File: config.mk
export PLATFORM = asap7
export DESIGN_NAME = fifo_rd_stream_stage
export DESIGN_NICKNAME = d
export VERILOG_FILES = /design/src/rtl/fifo_rd_stream_stage.sv
export SDC_FILE = /design/constraint.sdc
export NUM_CORES = 1
export LEC_CHECK = 0
export BUFFER_PORTS_ARGS = -buffer_cell BUFx3_ASAP7_75t_R
export CAP_MARGIN = 20
export CORE_MARGIN = 1.2
export CORE_UTILIZATION = 37
export CORNER = BC
export DETAILED_ROUTE_END_ITERATION = 6
export PLACE_DENSITY_LB_ADDON = 0.15
export SLEW_MARGIN = 15
export SYNTH_ARGS = -nofsm -noshare
export SYNTH_HDL_FRONTEND = slang
export SYNTH_SLANG_ARGS = --single-unit
export TNS_END_PERCENT = 20
File: constraint.sdc
# times in ps, capacitances in fF
create_clock -name r_clk -period 210 [get_ports r_clk]
set_input_delay 31.5 -clock r_clk [delete_from_list [all_inputs] [get_ports r_clk]]
set_output_delay 31.5 -clock r_clk [all_outputs]
set_load 3 [all_outputs]
File: src/rtl/fifo_rd_stream_stage.sv
// fifo_rd_stream_stage: read-side FIFO consumer feeding a 2-entry valid/ready output buffer with burst framing.
// Ports:
//   r_clk, rrst      read-domain clock and synchronous active-high reset
//   flush            synchronous clear of buffer and beat counter (FIFO not popped)
//   r_empty, rdata   FIFO empty flag and combinational head word
//   r_en             FIFO pop strobe
//   m_data, m_valid, m_last, m_ready   downstream stream
//   beat_cnt         beats accepted in the current burst
module fifo_rd_stream_stage #(
    parameter int MEMORY_WIDTH = 8,
    parameter int BURST_LEN    = 16,
    parameter int CNT_WIDTH    = 5
) (
    input  logic                    r_clk,
    input  logic                    rrst,
    input  logic                    flush,
    input  logic                    r_empty,
    input  logic [MEMORY_WIDTH-1:0] rdata,
    output logic                    r_en,
    output logic [MEMORY_WIDTH-1:0] m_data,
    output logic                    m_valid,
    output logic                    m_last,
    input  logic                    m_ready,
    output logic [CNT_WIDTH-1:0]    beat_cnt
);
    typedef enum logic [1:0] {EMPTY = 2'd0, ONE = 2'd1, TWO = 2'd2} state_t;
    localparam logic [CNT_WIDTH-1:0] LAST_BEAT = CNT_WIDTH'(BURST_LEN - 1);
    state_t                  state_q, state_d;
    logic [MEMORY_WIDTH-1:0] e0_q, e0_d, e1_q, e1_d;
    logic [CNT_WIDTH-1:0]    beat_q, beat_d;
    logic                    push, pop;
    always_comb begin
        // r_en looks only at registered occupancy so it never combinationally depends on m_ready
        r_en     = !rrst && !flush && !r_empty && state_q != TWO;
        m_valid  = !rrst && state_q != EMPTY;
        m_data   = rrst ? '0 : e0_q;
        m_last   = m_valid && beat_q == LAST_BEAT;
        beat_cnt = rrst ? '0 : beat_q;
        push     = r_en;
        pop      = m_valid && m_ready;
        state_d  = state_q;
        e0_d     = e0_q;
        e1_d     = e1_q;
        beat_d   = pop ? (beat_q == LAST_BEAT ? '0 : beat_q + CNT_WIDTH'(1)) : beat_q;
        case (state_q)
            EMPTY: begin
                if (push) begin
                    state_d = ONE;
                    e0_d    = rdata;
                end
            end
            ONE: begin
                if (push && !pop) begin
                    state_d = TWO;
                    e1_d    = rdata;
                end else if (push) begin
                    e0_d = rdata;
                end else if (pop) begin
                    state_d = EMPTY;
                end
            end
            TWO: begin
                if (pop) begin
                    state_d = ONE;
                    e0_d    = e1_q;
                end
            end
            default: state_d = EMPTY;
        endcase
        if (flush) begin
            state_d = EMPTY;
            e0_d    = '0;
            e1_d    = '0;
            beat_d  = '0;
        end
    end
    always_ff @(posedge r_clk) begin
        if (rrst) begin
            state_q <= EMPTY;
            e0_q    <= '0;
            e1_q    <= '0;
            beat_q  <= '0;
        end else begin
            state_q <= state_d;
            e0_q    <= e0_d;
            e1_q    <= e1_d;
            beat_q  <= beat_d;
        end
    end
endmodule

=== Word level (Yosys, flattened, before mapping) ===
Cells that the tools add are included.
Widths: inputs -> output; s select.

* Flip-flop bits (word level): 23
* Latch bits: 0
* RAM bits: 0
* Memory bits (read-only): 0
* Input bits: 13
* Output and inout port bits: 16
* Memories: 0

* $add $sub $neg: 1
* Multiply operators: 0
* Divide/modulo/power cells: 0
* Order comparisons: 0
* Equal/unequal tests: 9
* Shifts and indexed selects: 0
* Mux-type cells: 13
* Bitwise gates (word level): 0
* Reductions and logical operators: 18

{| class="wikitable"
|+ Operators by type and width
! kind !! number
|-
| $mux 8 || 4
|-
| $pmux 8 s3 || 1
|-
| $mux 2 || 5
|-
| $mux 5 || 2
|-
| $ne 2x2->1 const B || 4
|-
| $logic_and 1x1->1 || 7
|-
| $ne 3x3->1 const B || 2
|-
| $pmux 2 s3 || 1
|-
| $add 5x1->5 const B || 1
|-
| $eq 5x4->1 const B || 1
|-
| $logic_not 1->1 || 4
|-
| $reduce_and 4->1 || 1
|-
| $reduce_and 3->1 || 1
|-
| $reduce_bool 3->1 || 1
|-
| $eq 2x1->1 const B || 1
|-
| $eq 2x2->1 const B || 1
|-
| $logic_not 2->1 || 1
|-
| $reduce_and 2->1 || 1
|-
| $reduce_bool 2->1 || 1
|-
| $reduce_or 2->1 || 1
|}

=== Longest topological paths before layout ===
Gate-level depths: netlist of run 1.

* Word-level depth: 7
* Mapped depth: 7
* Gate-level depth less buffers: 4

=== Worst setup path after synthesis of run 1 ===
Ideal clock, no wire load.

* Kind: in2reg
* Start point: input rrst
* End point: register e1_q[1]
* Library setup time: 15.2 ps
* Data arrival time: 156.6 ps
* Required time: 194.8 ps
* Path slack: 38.2 ps
* Stages on the path: 7
* Path buffers: 3
* Cells stage by stage: BUFx6f OR2x2 OR5x1 BUFx6f BUFx12f NAND2x1 OA211x2

* Word-level cells in the longest chain between the ends: 6
* Elaborated cells between the ends (all ways): 10

{| class="wikitable"
|+ Ends and longest elaborated chain
! item !! RTL line !! source
|-
| from (decl) || 15 || <nowiki>input logic rrst,</nowiki>
|-
| $logic_not 1->1 || 34, 35 ||
|-
| $logic_and 1x1->1 (on tied branches) || 34, 35 ||
|-
| $logic_and 1x1->1 (on tied branches) || 34, 40 ||
|-
| $logic_and 1x1->1 or $logic_not 1->1 (tied branches) || 34, 53 ||
|-
| $logic_and 1x1->1 || 53 || <nowiki>if (push && !pop) begin</nowiki>
|-
| $reduce_and 2->1 (no source line) || -- ||
|-
| to (signal assigned) || 81 || <nowiki>e1_q <= '0;</nowiki>
|-
| to (signal assigned) || 86 || <nowiki>e1_q <= e1_d;</nowiki>
|-
| to (decl) || 29 || <nowiki>logic [MEMORY_WIDTH-1:0] e0_q, e0_d, e1_q, e1_d;</nowiki>
|}

Several ways; a longest one is shown, not always the timed one.
A chain may end at the register's enable or synchronous reset.

=== Worst setup path in the final report of run 1 ===
* Start point: register state_q[1]
* End point: output m_last

* Word-level cells in the longest chain between the ends: 3

{| class="wikitable"
|+ Ends and longest elaborated chain
! item !! RTL line !! source
|-
| from (decl) || 28 || <nowiki>state_t state_q, state_d;</nowiki>
|-
| from (signal assigned) || 84 || <nowiki>state_q <= state_d;</nowiki>
|-
| $reduce_bool 2->1 || 35 || <nowiki>m_valid = !rrst && state_q != EMPTY;</nowiki>
|-
| $logic_and 1x1->1 || 35 ||
|-
| $logic_and 1x1->1 || 37 || <nowiki>m_last = m_valid && beat_q == LAST_BEAT;</nowiki>
|-
| to (decl) || 22 || <nowiki>output logic m_last,</nowiki>
|}

No other way between the ends.

==> summary.txt, run 1 <==
Global route
  • GRT overflow: 0
  • Via count of the first global-routing pass: 1357
  • Largest net degree at the start of global routing: 30
  • GR Util All Layers: 0.0510
  • First-pass GRT wire length: 584 µm

Placed design
  • Area after DPL: 21.3 µm²
  • RePlAce Congestion: 0.509
  • Port bufs: 28
  • HPWL Detailed: 261 µm

Worst setup path
  • Crit Path Category: register to output port
  • Crit. End Element: output port
  • Worst r2r dst: beat_q[3]
  • Crit path launch type: register
  • Crit path from: state_q[1]
  • End of the critical path: m_last
  • Worst Path Arrival: 173 ps
  • Crit-path slowest cell: DFFHQNx1
  • Crit path largest cell delay: 46 ps
  • Levels on crit path: 5
  • Delay-heaviest family, CP: flip-flops
  • Worst Path Buf+Inv: 2
  • Critical path peak fanout: 3
  • Setup slack, reg-to-reg: 36 ps
  • CP Cell Sequence: AO21x2 > OR3x1 > OR4x1 > INVx1 > BUFx3
  • WP data required: 179 ps
  • R2R Path Start: state_q[1]
  • R2R depth: 5

Clock tree
  • Root Buffer: BUFx2
  • TritonCTS clock tree: built
  • Max H-tree Level: 1
  • Hold Buf Count CTS: 0
  • Clk Latency, worst-skew pair: 36 ps
  • Clock tree sinks: 23
  • TritonCTS Buffers: 3
  • Worst-path clk slew: 30 ps
  • CTS max path bufs: 2

Routing
  • Routed vias: 1396
  • Routed WL: 353 µm
  • Iteration-0 DRC Markers: 54
  • DRC viols: 0
  • Vias per inst: 6.07
  • Drt pass-1 iters: 2
  • Wirelength per Cell: 1.53 µm
  • Post-DRT Antenna Nets: 0

Floorplan
  • Die Width: 9.36 µm
  • Chip height: 9.36 µm
  • Core area: 46.7 µm²
  • Num rows: 25
  • Total die area: 87.6 µm²
  • I/O Pins: 29
  • Starting Density: 0.384

Run
  • Max-cap violation count: 0

Power and ir drop
  • Tot Pwr: 313 µW
  • Pwr dens: 14200 mW/mm²
  • Peak VDD IR: 2.34 mV
  • LEAKAGE: 0.0140 µW

Synth
  • Syn nets: 163
  • Synthesized cell area: 17.9 µm²
  • Mapped Cells: 150
  • Seq/Total Area, Yosys: 0.374
  • Syn avg cell area: 0.119 µm²
  • Count of different cell masters after synthesis: 20
  • #FFs+latches synth: 23
  • Synth warnings: 1

Timing
  • Final Hold Fails: 0
  • Max Slew Vio Count: 0
  • RSZ-0062 raised after global routing: true
  • Final period util: 0.972
  • Max frequency: 4900 MHz
  • Actual slew at the worst max-slew pin: 48.5 ps
  • Min Tclk post-route: 204 ps
  • Setup-failing EPs final: 0
  • Worst Skew: 2.40 ps
  • Max_slew headroom: 0.849

Outcome
  • Status: complete, no violations

Cells and area
  • Fraction of layout cells with a size suffix above 1: 0.356
  • Final Instance Area: 22.0 µm²
  • Nets: 194
  • Register Area: 6.71 µm²
  • Area grow syn2layout: 22.8%
  • Footprint of the multi-input gates: 9.05 µm²
  • Number of diodes: 0
  • Post-layout util: 0.472
  • Fillers: 275

Hold path
  • Hold crit path type: primary input to register
==> per-stage QoR <==
step / worst slack (ps) / setup TNS [ps] / std cells / hold slack, ps
after floorplan: 38.2 / 0 / 150 / 39.5
after global placement: 29.3 / 0 / 224 / 52.1
after detailed placement: 28.3 / 0 / 224 / 53.0
after CTS: 2.35 / 0 / 230 / 11.7
after global routing: -0.407 / -0.407 / 230 / 10.9
final: 5.78 / 0 / 230 / 12.7
==> worst min path at each step <==
stage                    from    endpoint  cells past startpoint
floorplan               flush  state_q[1]                      2
global placement    beat_q[2]   beat_q[2]                      2
detailed placement  beat_q[2]   beat_q[2]                      2
CTS                  rdata[7]     e1_q[7]                      2
global route         rdata[7]     e1_q[7]                      2
finish               rdata[4]     e1_q[4]                      2
==> layout by cell type, fill, tap and decap left out, drive strengths merged <==
cell type,Yosys,layout
DFFHQN,23,23
OR4,3,3
OA211,18,18
INV,25,25
AND5,2,2
AND2,1,1
BUF,11,41
OR2,1,1
AND3,3,3
XOR2,1,1
NOR2,15,15
AOI21,1,1
OR5,3,3
AO21,18,18
AND4,10,10
NAND2,11,11
OAI21,2,2
OR3,2,2
==> cells in the mapped netlist <==
library cell | instances | area, µm²
AND2x2 | 1 | 0.0875
AND3x1 | 3 | 0.262
AND4x1 | 10 | 1.02
AND5x1 | 2 | 0.233
AO21x1 | 18 | 1.57
AOI21x1 | 1 | 0.117
BUFx12f | 1 | 0.262
BUFx2 | 8 | 0.583
BUFx6f | 2 | 0.292
DFFHQNx1 | 23 | 6.71
INVx1 | 25 | 1.09
NAND2x1 | 11 | 0.962
NOR2x1 | 15 | 1.31
OA211x2 | 18 | 2.10
OAI21x1 | 2 | 0.233
OR2x2 | 1 | 0.0875
OR3x1 | 2 | 0.175
OR4x1 | 3 | 0.306
OR5x1 | 3 | 0.350
XOR2x2 | 1 | 0.160
==> kinds of logic after synthesis <==
kind of cell / count (synthesis) / share of synthesized area
flops: 23 / 0.374
xor+xnor: 1 / 0.00895
compound gates: 39 / 0.225
buf+inv: 36 / 0.124
simple gates: 51 / 0.268
==> worst reg2reg max path, stage by stage, from the launching register on <==
cell	delay, ps
DFFHQNx1	46
AO21x2	24
BUFx3	16
OR5x1	41
XOR2x2	28
AND2x2	14
==> cell type report <==
cell class / instances / share of cell area
repair buffers: 37 / 0.147
multi-input cells: 91 / 0.412
clock buffers: 4 / 0.0205
well taps: 50 / 0.0663
inverters: 25 / 0.0497
flip-flops and latches: 23 / 0.305
==> repair_timing <==
| item | in CTS | in global routing |
|---|---|---|
| setup buffers | 2 | 0 |
| pin swaps | 1 | 3 |
| hold endpoints to repair | 0 | 0 |
| endpoints found under the setup margin | 2 | 2 |
| resized for setup | 1 | 1 |
==> sequential cells by signal (all words and copies together) (netlist names) <==
| signal | cells |
|---|---|
| e1_q | 8 |
| e0_q | 8 |
| state_q | 2 |
| beat_q | 5 |
==> power by group <==
| part | total (µW) | internal (µW) | leakage [µW] | switching, µW |
|---|---|---|---|---|
| combinational | 39.4 | 18.5 | 0.00988 | 20.9 |
| clock | 106 | 51.9 | 0.000359 | 53.6 |
| sequential | 168 | 166 | 0.00379 | 1.27 |
==> layer usage <==
layer	global-route usage	wire (µm)	vias up
M3	0.0984	160	65
M6	0	0	0
M1	-	-	576
M4	0.0163	24	16
M7	0	0	-
M5	0.0194	14	0
M2	0.114	154	739
Note: power is estimated with default switching activity, not from simulation.
==> run 2: changes to the inputs <==
--- a/config.mk
+++ b/config.mk
@@ -8,7 +8,7 @@
 export BUFFER_PORTS_ARGS = -buffer_cell BUFx3_ASAP7_75t_R
 export CAP_MARGIN = 20
 export CORE_MARGIN = 1.2
-export CORE_UTILIZATION = 37
+export CORE_UTILIZATION = 54
 export CORNER = BC
 export DETAILED_ROUTE_END_ITERATION = 6
 export PLACE_DENSITY_LB_ADDON = 0.15
==> summary.txt, run 2 (synthesized netlist as in run 1, its figures left out) <==
Clock tree
  • Worst-path clk slew: 29 ps (about the same)
  • TritonCTS Buffers: 3 (unchanged)
  • CTS max path bufs: 2 (unchanged)
  • Max H-tree Level: 1 (unchanged)
  • Hold Buf Count CTS: 0 (unchanged)
  • Clock tree sinks: 23 (unchanged)
  • Clk Latency, worst-skew pair: 35 ps (about the same)
  • TritonCTS clock tree: built
  • Root Buffer: BUFx2

Worst setup path
  • R2R depth: 5 (unchanged)
  • Delay-heaviest family, CP: simple AND/OR/NAND/NOR gates
  • Crit path launch type: register
  • Worst r2r dst: e0_q[2]
  • Crit-path slowest cell: DFFHQNx1
  • Critical path peak fanout: 5 (+2)
  • Crit. End Element: output port
  • R2R Path Start: state_q[0]
  • Crit Path Category: register to output port
  • Worst Path Arrival: 175 ps (+3 ps)
  • Setup slack, reg-to-reg: 27 ps (-8 ps)
  • WP data required: 179 ps (about the same)
  • CP Cell Sequence: AO21x2 > OR3x1 > OR4x1 > INVx1 > BUFx3
  • Crit path from: state_q[1]
  • Worst Path Buf+Inv: 2 (unchanged)
  • Crit path largest cell delay: 45 ps (about the same)

Timing
  • Setup TNS: 0 ps (unchanged)
  • Max Slew Vio Count: 0 (unchanged)
  • Actual slew at the worst max-slew pin: 46.7 ps (-1.74 ps)
  • Final Hold Fails: 0 (unchanged)
  • RSZ-0062 raised after global routing: true
  • Setup-failing EPs final: 0 (unchanged)
  • Final period util: 0.985 (+0.0129)
  • Min Tclk post-route: 207 ps (+2.71 ps)
  • Max_slew headroom: 0.854 (+0.00545)
  • Worst Skew: 3.39 ps (+0.995 ps)
  • Max frequency: 4830 MHz (-1.3%)

Routing
  • Iteration-0 DRC Markers: 34 (-37%)
  • Post-DRT Antenna Nets: 0 (unchanged)
  • Drt pass-1 iters: 2 (unchanged)
  • DRC viols: 0 (unchanged)
  • Routed vias: 1352 (-3.2%)
  • Vias per inst: 6.15 (+1.3%)
  • Wirelength per Cell: 1.45 µm (-5.5%)
  • Routed WL: 319 µm (-9.6%)

Cells and area
  • Regs by FF count: e0_q: 8 flops, e1_q: 8 flops, beat_q: 5 flops
  • Fillers: 168 (-39%)
  • Footprint of the multi-input gates: 9.05 µm² (unchanged)
  • Area grow syn2layout: 20.3%
  • Most frequent cells in the layout: BUFx3 (37), INVx1 (25), DFFHQNx1 (23)
  • Register Area: 6.71 µm² (unchanged)
  • Commonest non-fill, non-tap cell in the layout: BUFx3
  • Nets: 194 (unchanged)
  • Fraction of layout cells with a size suffix above 1: 0.356 (unchanged)
  • Number of diodes: 0 (unchanged)
  • Final Instance Area: 21.5 µm² (-2.1%)

Hold path
  • Worst Hold End: state_q[1]
  • WHS Path Cells: 3 (+1)
  • Hold crit path type: primary input to register
  • Worst hold path startpoint: flush

Floorplan
  • Chip height: 8.16 µm (-13%)
  • I/O Pins: 29 (unchanged)
  • Total die area: 66.6 µm² (-24%)
  • Core area: 30.6 µm² (-34%)
  • Die Width: 8.16 µm (-13%)
  • Starting Density: 0.585 (+0.201)
  • Num rows: 20 (-20%)

Placed design
  • Area after DPL: 20.9 µm² (-1.8%)
  • RePlAce Congestion: 0.472 (-7.3%)
  • HPWL Detailed: 247 µm (-5.5%)
  • Port bufs: 28 (unchanged)

Global route
  • Via count of the first global-routing pass: 1283 (-5.5%)
  • GR Util All Layers: 0.0580 (+0.00695)
  • First-pass GRT wire length: 541 µm (-7.4%)
  • Largest net degree at the start of global routing: 26 (-13%)
  • GRT overflow: 0 (unchanged)

Run
  • Max-cap violation count: 0 (unchanged)

Power and ir drop
  • LEAKAGE: 0.0139 µW (-1.2%)
  • Pwr dens: 13100 mW/mm² (-8.1%)
  • Peak VDD IR: 7.94 mV (+240%)

Outcome
  • Status: complete, no violations
==> run 2: how the worst max path moves through the flow <==
stage | to | slack (ps) | cells past startpoint
3_3_place_gp | m_last | 32 | 5
2_1_floorplan | e1_q[1] | 38 | 7
5_1_grt | m_last | -2 | 5
6_report | m_last | 3 | 5
3_5_place_dp | m_last | 30 | 5
4_1_cts | m_last | 0.3 | 5
==> run 2: timing repair <==
action | 4_1_cts | 5_1_grt
gates resized for setup | 1 | 1
setup endpoints to repair | 2 | 2
setup buffers | 3 | 0
gates cloned | 0 | 0
pin swaps | 0 | 3
==> run 2: final cells by class <==
class	instances	share of cell area
Clock buffer	4	0.0135
Inverter	25	0.0507
Multi-Input combinational cell	91	0.420
Sequential cell	23	0.311
Tap cell	40	0.0541
Timing Repair Buffer	37	0.150
==> run 2: report_power, final <==
group / switching [µW] / leakage [µW] / total, µW / internal (µW)
Clock: 49.5 / 0.000174 / 75.1 / 25.6
Combinational: 20.5 / 0.00990 / 38.7 / 18.1
Sequential: 1.23 / 0.00379 / 168 / 166
==> run 2: per-layer routing <==
layer	wire length [µm]	vias up	track usage
M1	-	576	-
M2	131	680	0.142
M3	149	84	0.109
M4	25	12	0.0159
M5	11	0	0.0162
M6	0	0	0
M7	0	-	0
==> run 2: worst register-to-register path, stage delays in order (launching register included) <==
cell and delay [ps]:
DFFHQNx1 43, BUFx3 24, INVx1 13, OR4x1 44, NAND2x1 33, AO21x1 18
==> run 2: stage by stage <==
| step | utilization | setup slack (ps) | total power, µW | instances | hold slack, ps |
|---|---|---|---|---|---|
| after floorplan | - | 38.2 | 201 | 150 | 39.5 |
| after global placement | 0.683 | 31.9 | 212 | 213 | 51.8 |
| after detailed placement | 0.683 | 29.8 | 212 | 213 | 52.5 |
| after CTS | 0.702 | 0.293 | 281 | 220 | 13.3 |
| after global routing | 0.704 | -2.46 | 288 | 220 | 12.9 |
| final | 0.704 | 3.08 | 281 | 220 | 12.9 |
==> run 3: changes to the inputs <==
==> constraint.sdc (replaced) <==
# times in ps, capacitances in fF
create_clock -name r_clk -period 210 [get_ports r_clk]
set_input_delay 31.5 -clock r_clk [delete_from_list [all_inputs] [get_ports r_clk]]
set_output_delay 31.5 -clock r_clk [all_outputs]
set_load 1 [all_outputs]
==> summary.txt, run 3 (synthesized netlist as in run 1, its figures left out) <==
Outcome
  • Status: complete, no violations

Clock tree
  • Worst-path clk slew: 30 ps (about the same)
  • TritonCTS Buffers: 3 (unchanged)
  • Max H-tree Level: 1 (unchanged)
  • TritonCTS clock tree: built
  • Clock tree sinks: 23 (unchanged)
  • Clk Latency, worst-skew pair: 35 ps (about the same)
  • Hold Buf Count CTS: 0 (unchanged)
  • CTS max path bufs: 2 (unchanged)
  • Root Buffer: BUFx2

Routing
  • Routed vias: 1356 (+0.30%)
  • Post-DRT Antenna Nets: 0 (unchanged)
  • Wirelength per Cell: 1.44 µm (-0.94%)
  • Drt pass-1 iters: 2 (unchanged)
  • Vias per inst: 6.16 (+0.30%)
  • DRC viols: 0 (unchanged)
  • Iteration-0 DRC Markers: 10 (-71%)
  • Routed WL: 316 µm (-0.94%)

Timing
  • Setup-failing EPs final: 0 (unchanged)
  • Max Slew Vio Count: 0 (unchanged)
  • RSZ-0062 raised after global routing: false
  • Max_slew headroom: 0.814 (-0.0404)
  • Max frequency: 4910 MHz (+1.5%)
  • Final Hold Fails: 0 (unchanged)
  • Worst Skew: 2.54 ps (-0.850 ps)
  • Min Tclk post-route: 204 ps (-3.06 ps)
  • Setup TNS: 0 ps (unchanged)
  • Final period util: 0.971 (-0.0146)
  • Actual slew at the worst max-slew pin: 59.7 ps (+12.9 ps)

Cells and area
  • Regs by FF count: e0_q: 8 flops, e1_q: 8 flops, beat_q: 5 flops
  • Nets: 194 (unchanged)
  • Area grow syn2layout: 21.5%
  • Most frequent cells in the layout: BUFx3 (36), INVx1 (25), DFFHQNx1 (23)
  • Fraction of layout cells with a size suffix above 1: 0.356 (unchanged)
  • Non-filler cells, final: 220 (unchanged)
  • Post-layout util: 0.711 (+0.00714)
  • Number of diodes: 0 (unchanged)
  • Commonest non-fill, non-tap cell in the layout: BUFx3
  • Final Instance Area: 21.8 µm² (+1.0%)
  • Fillers: 193 (+15%)

Worst setup path
  • Worst Path Arrival: 172 ps (-3 ps)
  • Crit path launch type: register
  • Crit. End Element: output port
  • Crit path largest cell delay: 43 ps (-2 ps)
  • WP data required: 179 ps (about the same)
  • Critical path peak fanout: 4 (-1)
  • Crit Path Category: register to output port
  • CP Cell Sequence: AO21x2 > OR3x1 > OR4x1 > INVx1 > BUFx3
  • Setup slack, reg-to-reg: 30 ps (+3 ps)
  • Crit-path slowest cell: DFFHQNx1

Power and ir drop
  • Tot Pwr: 309 µW (+9.9%)
  • LEAKAGE: 0.0141 µW (+1.7%)
  • Pwr dens: 14200 mW/mm² (+8.8%)
  • Peak VDD IR: 6.84 mV (-14%)

Placed design
  • Area after DPL: 21.0 µm² (+0.28%)
  • RePlAce Congestion: 0.481 (+1.8%)
  • HPWL Detailed: 242 µm (-1.8%)
  • Total placed cells including tap cells: 213 (unchanged)
  • Port bufs: 28 (unchanged)

Floorplan
  • Chip height: 8.16 µm (unchanged)
  • Core area: 30.6 µm² (unchanged)
  • Starting Density: 0.585 (unchanged)
  • I/O Pins: 29 (unchanged)
  • Die Width: 8.16 µm (unchanged)
  • Num rows: 20 (unchanged)
  • Total die area: 66.6 µm² (unchanged)

Hold path
  • Hold crit path type: primary input to register

Global route
  • Via count of the first global-routing pass: 1224 (-4.6%)
  • GRT overflow: 0 (unchanged)
  • Largest net degree at the start of global routing: 21 (-19%)
  • First-pass GRT wire length: 522 µm (-3.5%)
  • GR Util All Layers: 0.0579 (-0.0000876)

Run
  • Max-cap violation count: 0 (unchanged)
==> run 3: changes by cell type in the layout (fill, tap and decap cells not counted) <==
cell    previous run  this run
BUFx12             0         1
BUFx2              4         3
BUFx3             37        36
BUFx6f             0         1
==> run 3: critical path: cells and delay by family, from the launching register on <==
family	cells	cell delay [ps]
and+or+nand+nor	2	50
DFF	1	43
AOI/OAI and AO/OA	1	24
buffers and inverters	2	19
==> run 3: report_power, final <==
group          leakage (µW)  internal [µW]  total [µW]  switching (µW)
sequential          0.00379            166         168            1.23
clock              0.000359           51.8         103            51.1
combinational       0.00995           18.9        38.7            19.9
total                0.0141            237         309            72.2
==> run 3: path summary, 6_finish.rpt <==
kind,from,depth (start not counted),end
max,state_q[1],5,m_last
min,rdata[3],2,e1_q[3]
max reg2reg,state_q[0],5,e0_q[5]
min reg2reg,beat_q[2],2,beat_q[2]
==> run 3: repair_timing <==
item | in CTS | in global routing
gates resized for setup | 0 | 2
pin swaps | 0 | 2
setup buffers | 2 | 1
endpoints found under the setup margin | 1 | 2
==> run 3: final cells by class <==
| cell class | instances | area [µm²] | share of cell area |
|---|---|---|---|
| Multi-Input combinational cell | 91 | 9.05 | 0.416 |
| Sequential cell | 23 | 6.71 | 0.308 |
| Timing Repair Buffer | 37 | 3.30 | 0.151 |
| Tap cell | 40 | 1.17 | 0.0536 |
| Inverter | 25 | 1.09 | 0.0502 |
| Clock buffer | 4 | 0.452 | 0.0208 |
==> run 3: through the flow <==
stage	setup slack, ps	hold slack (ps)
after floorplan	38.2	39.5
after global placement	32.1	51.5
after detailed placement	31.3	51.7
after CTS	1.24	12.6
after global routing	0.670	11.3
final	6.14	12.7
==> run 3: per-layer routing <==
metal  routed length [µm]  up-vias  global-route usage
M1                      -      576                   -
M2                    132      680               0.141
M3                    145       84               0.104
M4                     25       16              0.0134
M5                     12        0              0.0250
M6                      0        0                   0
M7                      0        -                   0
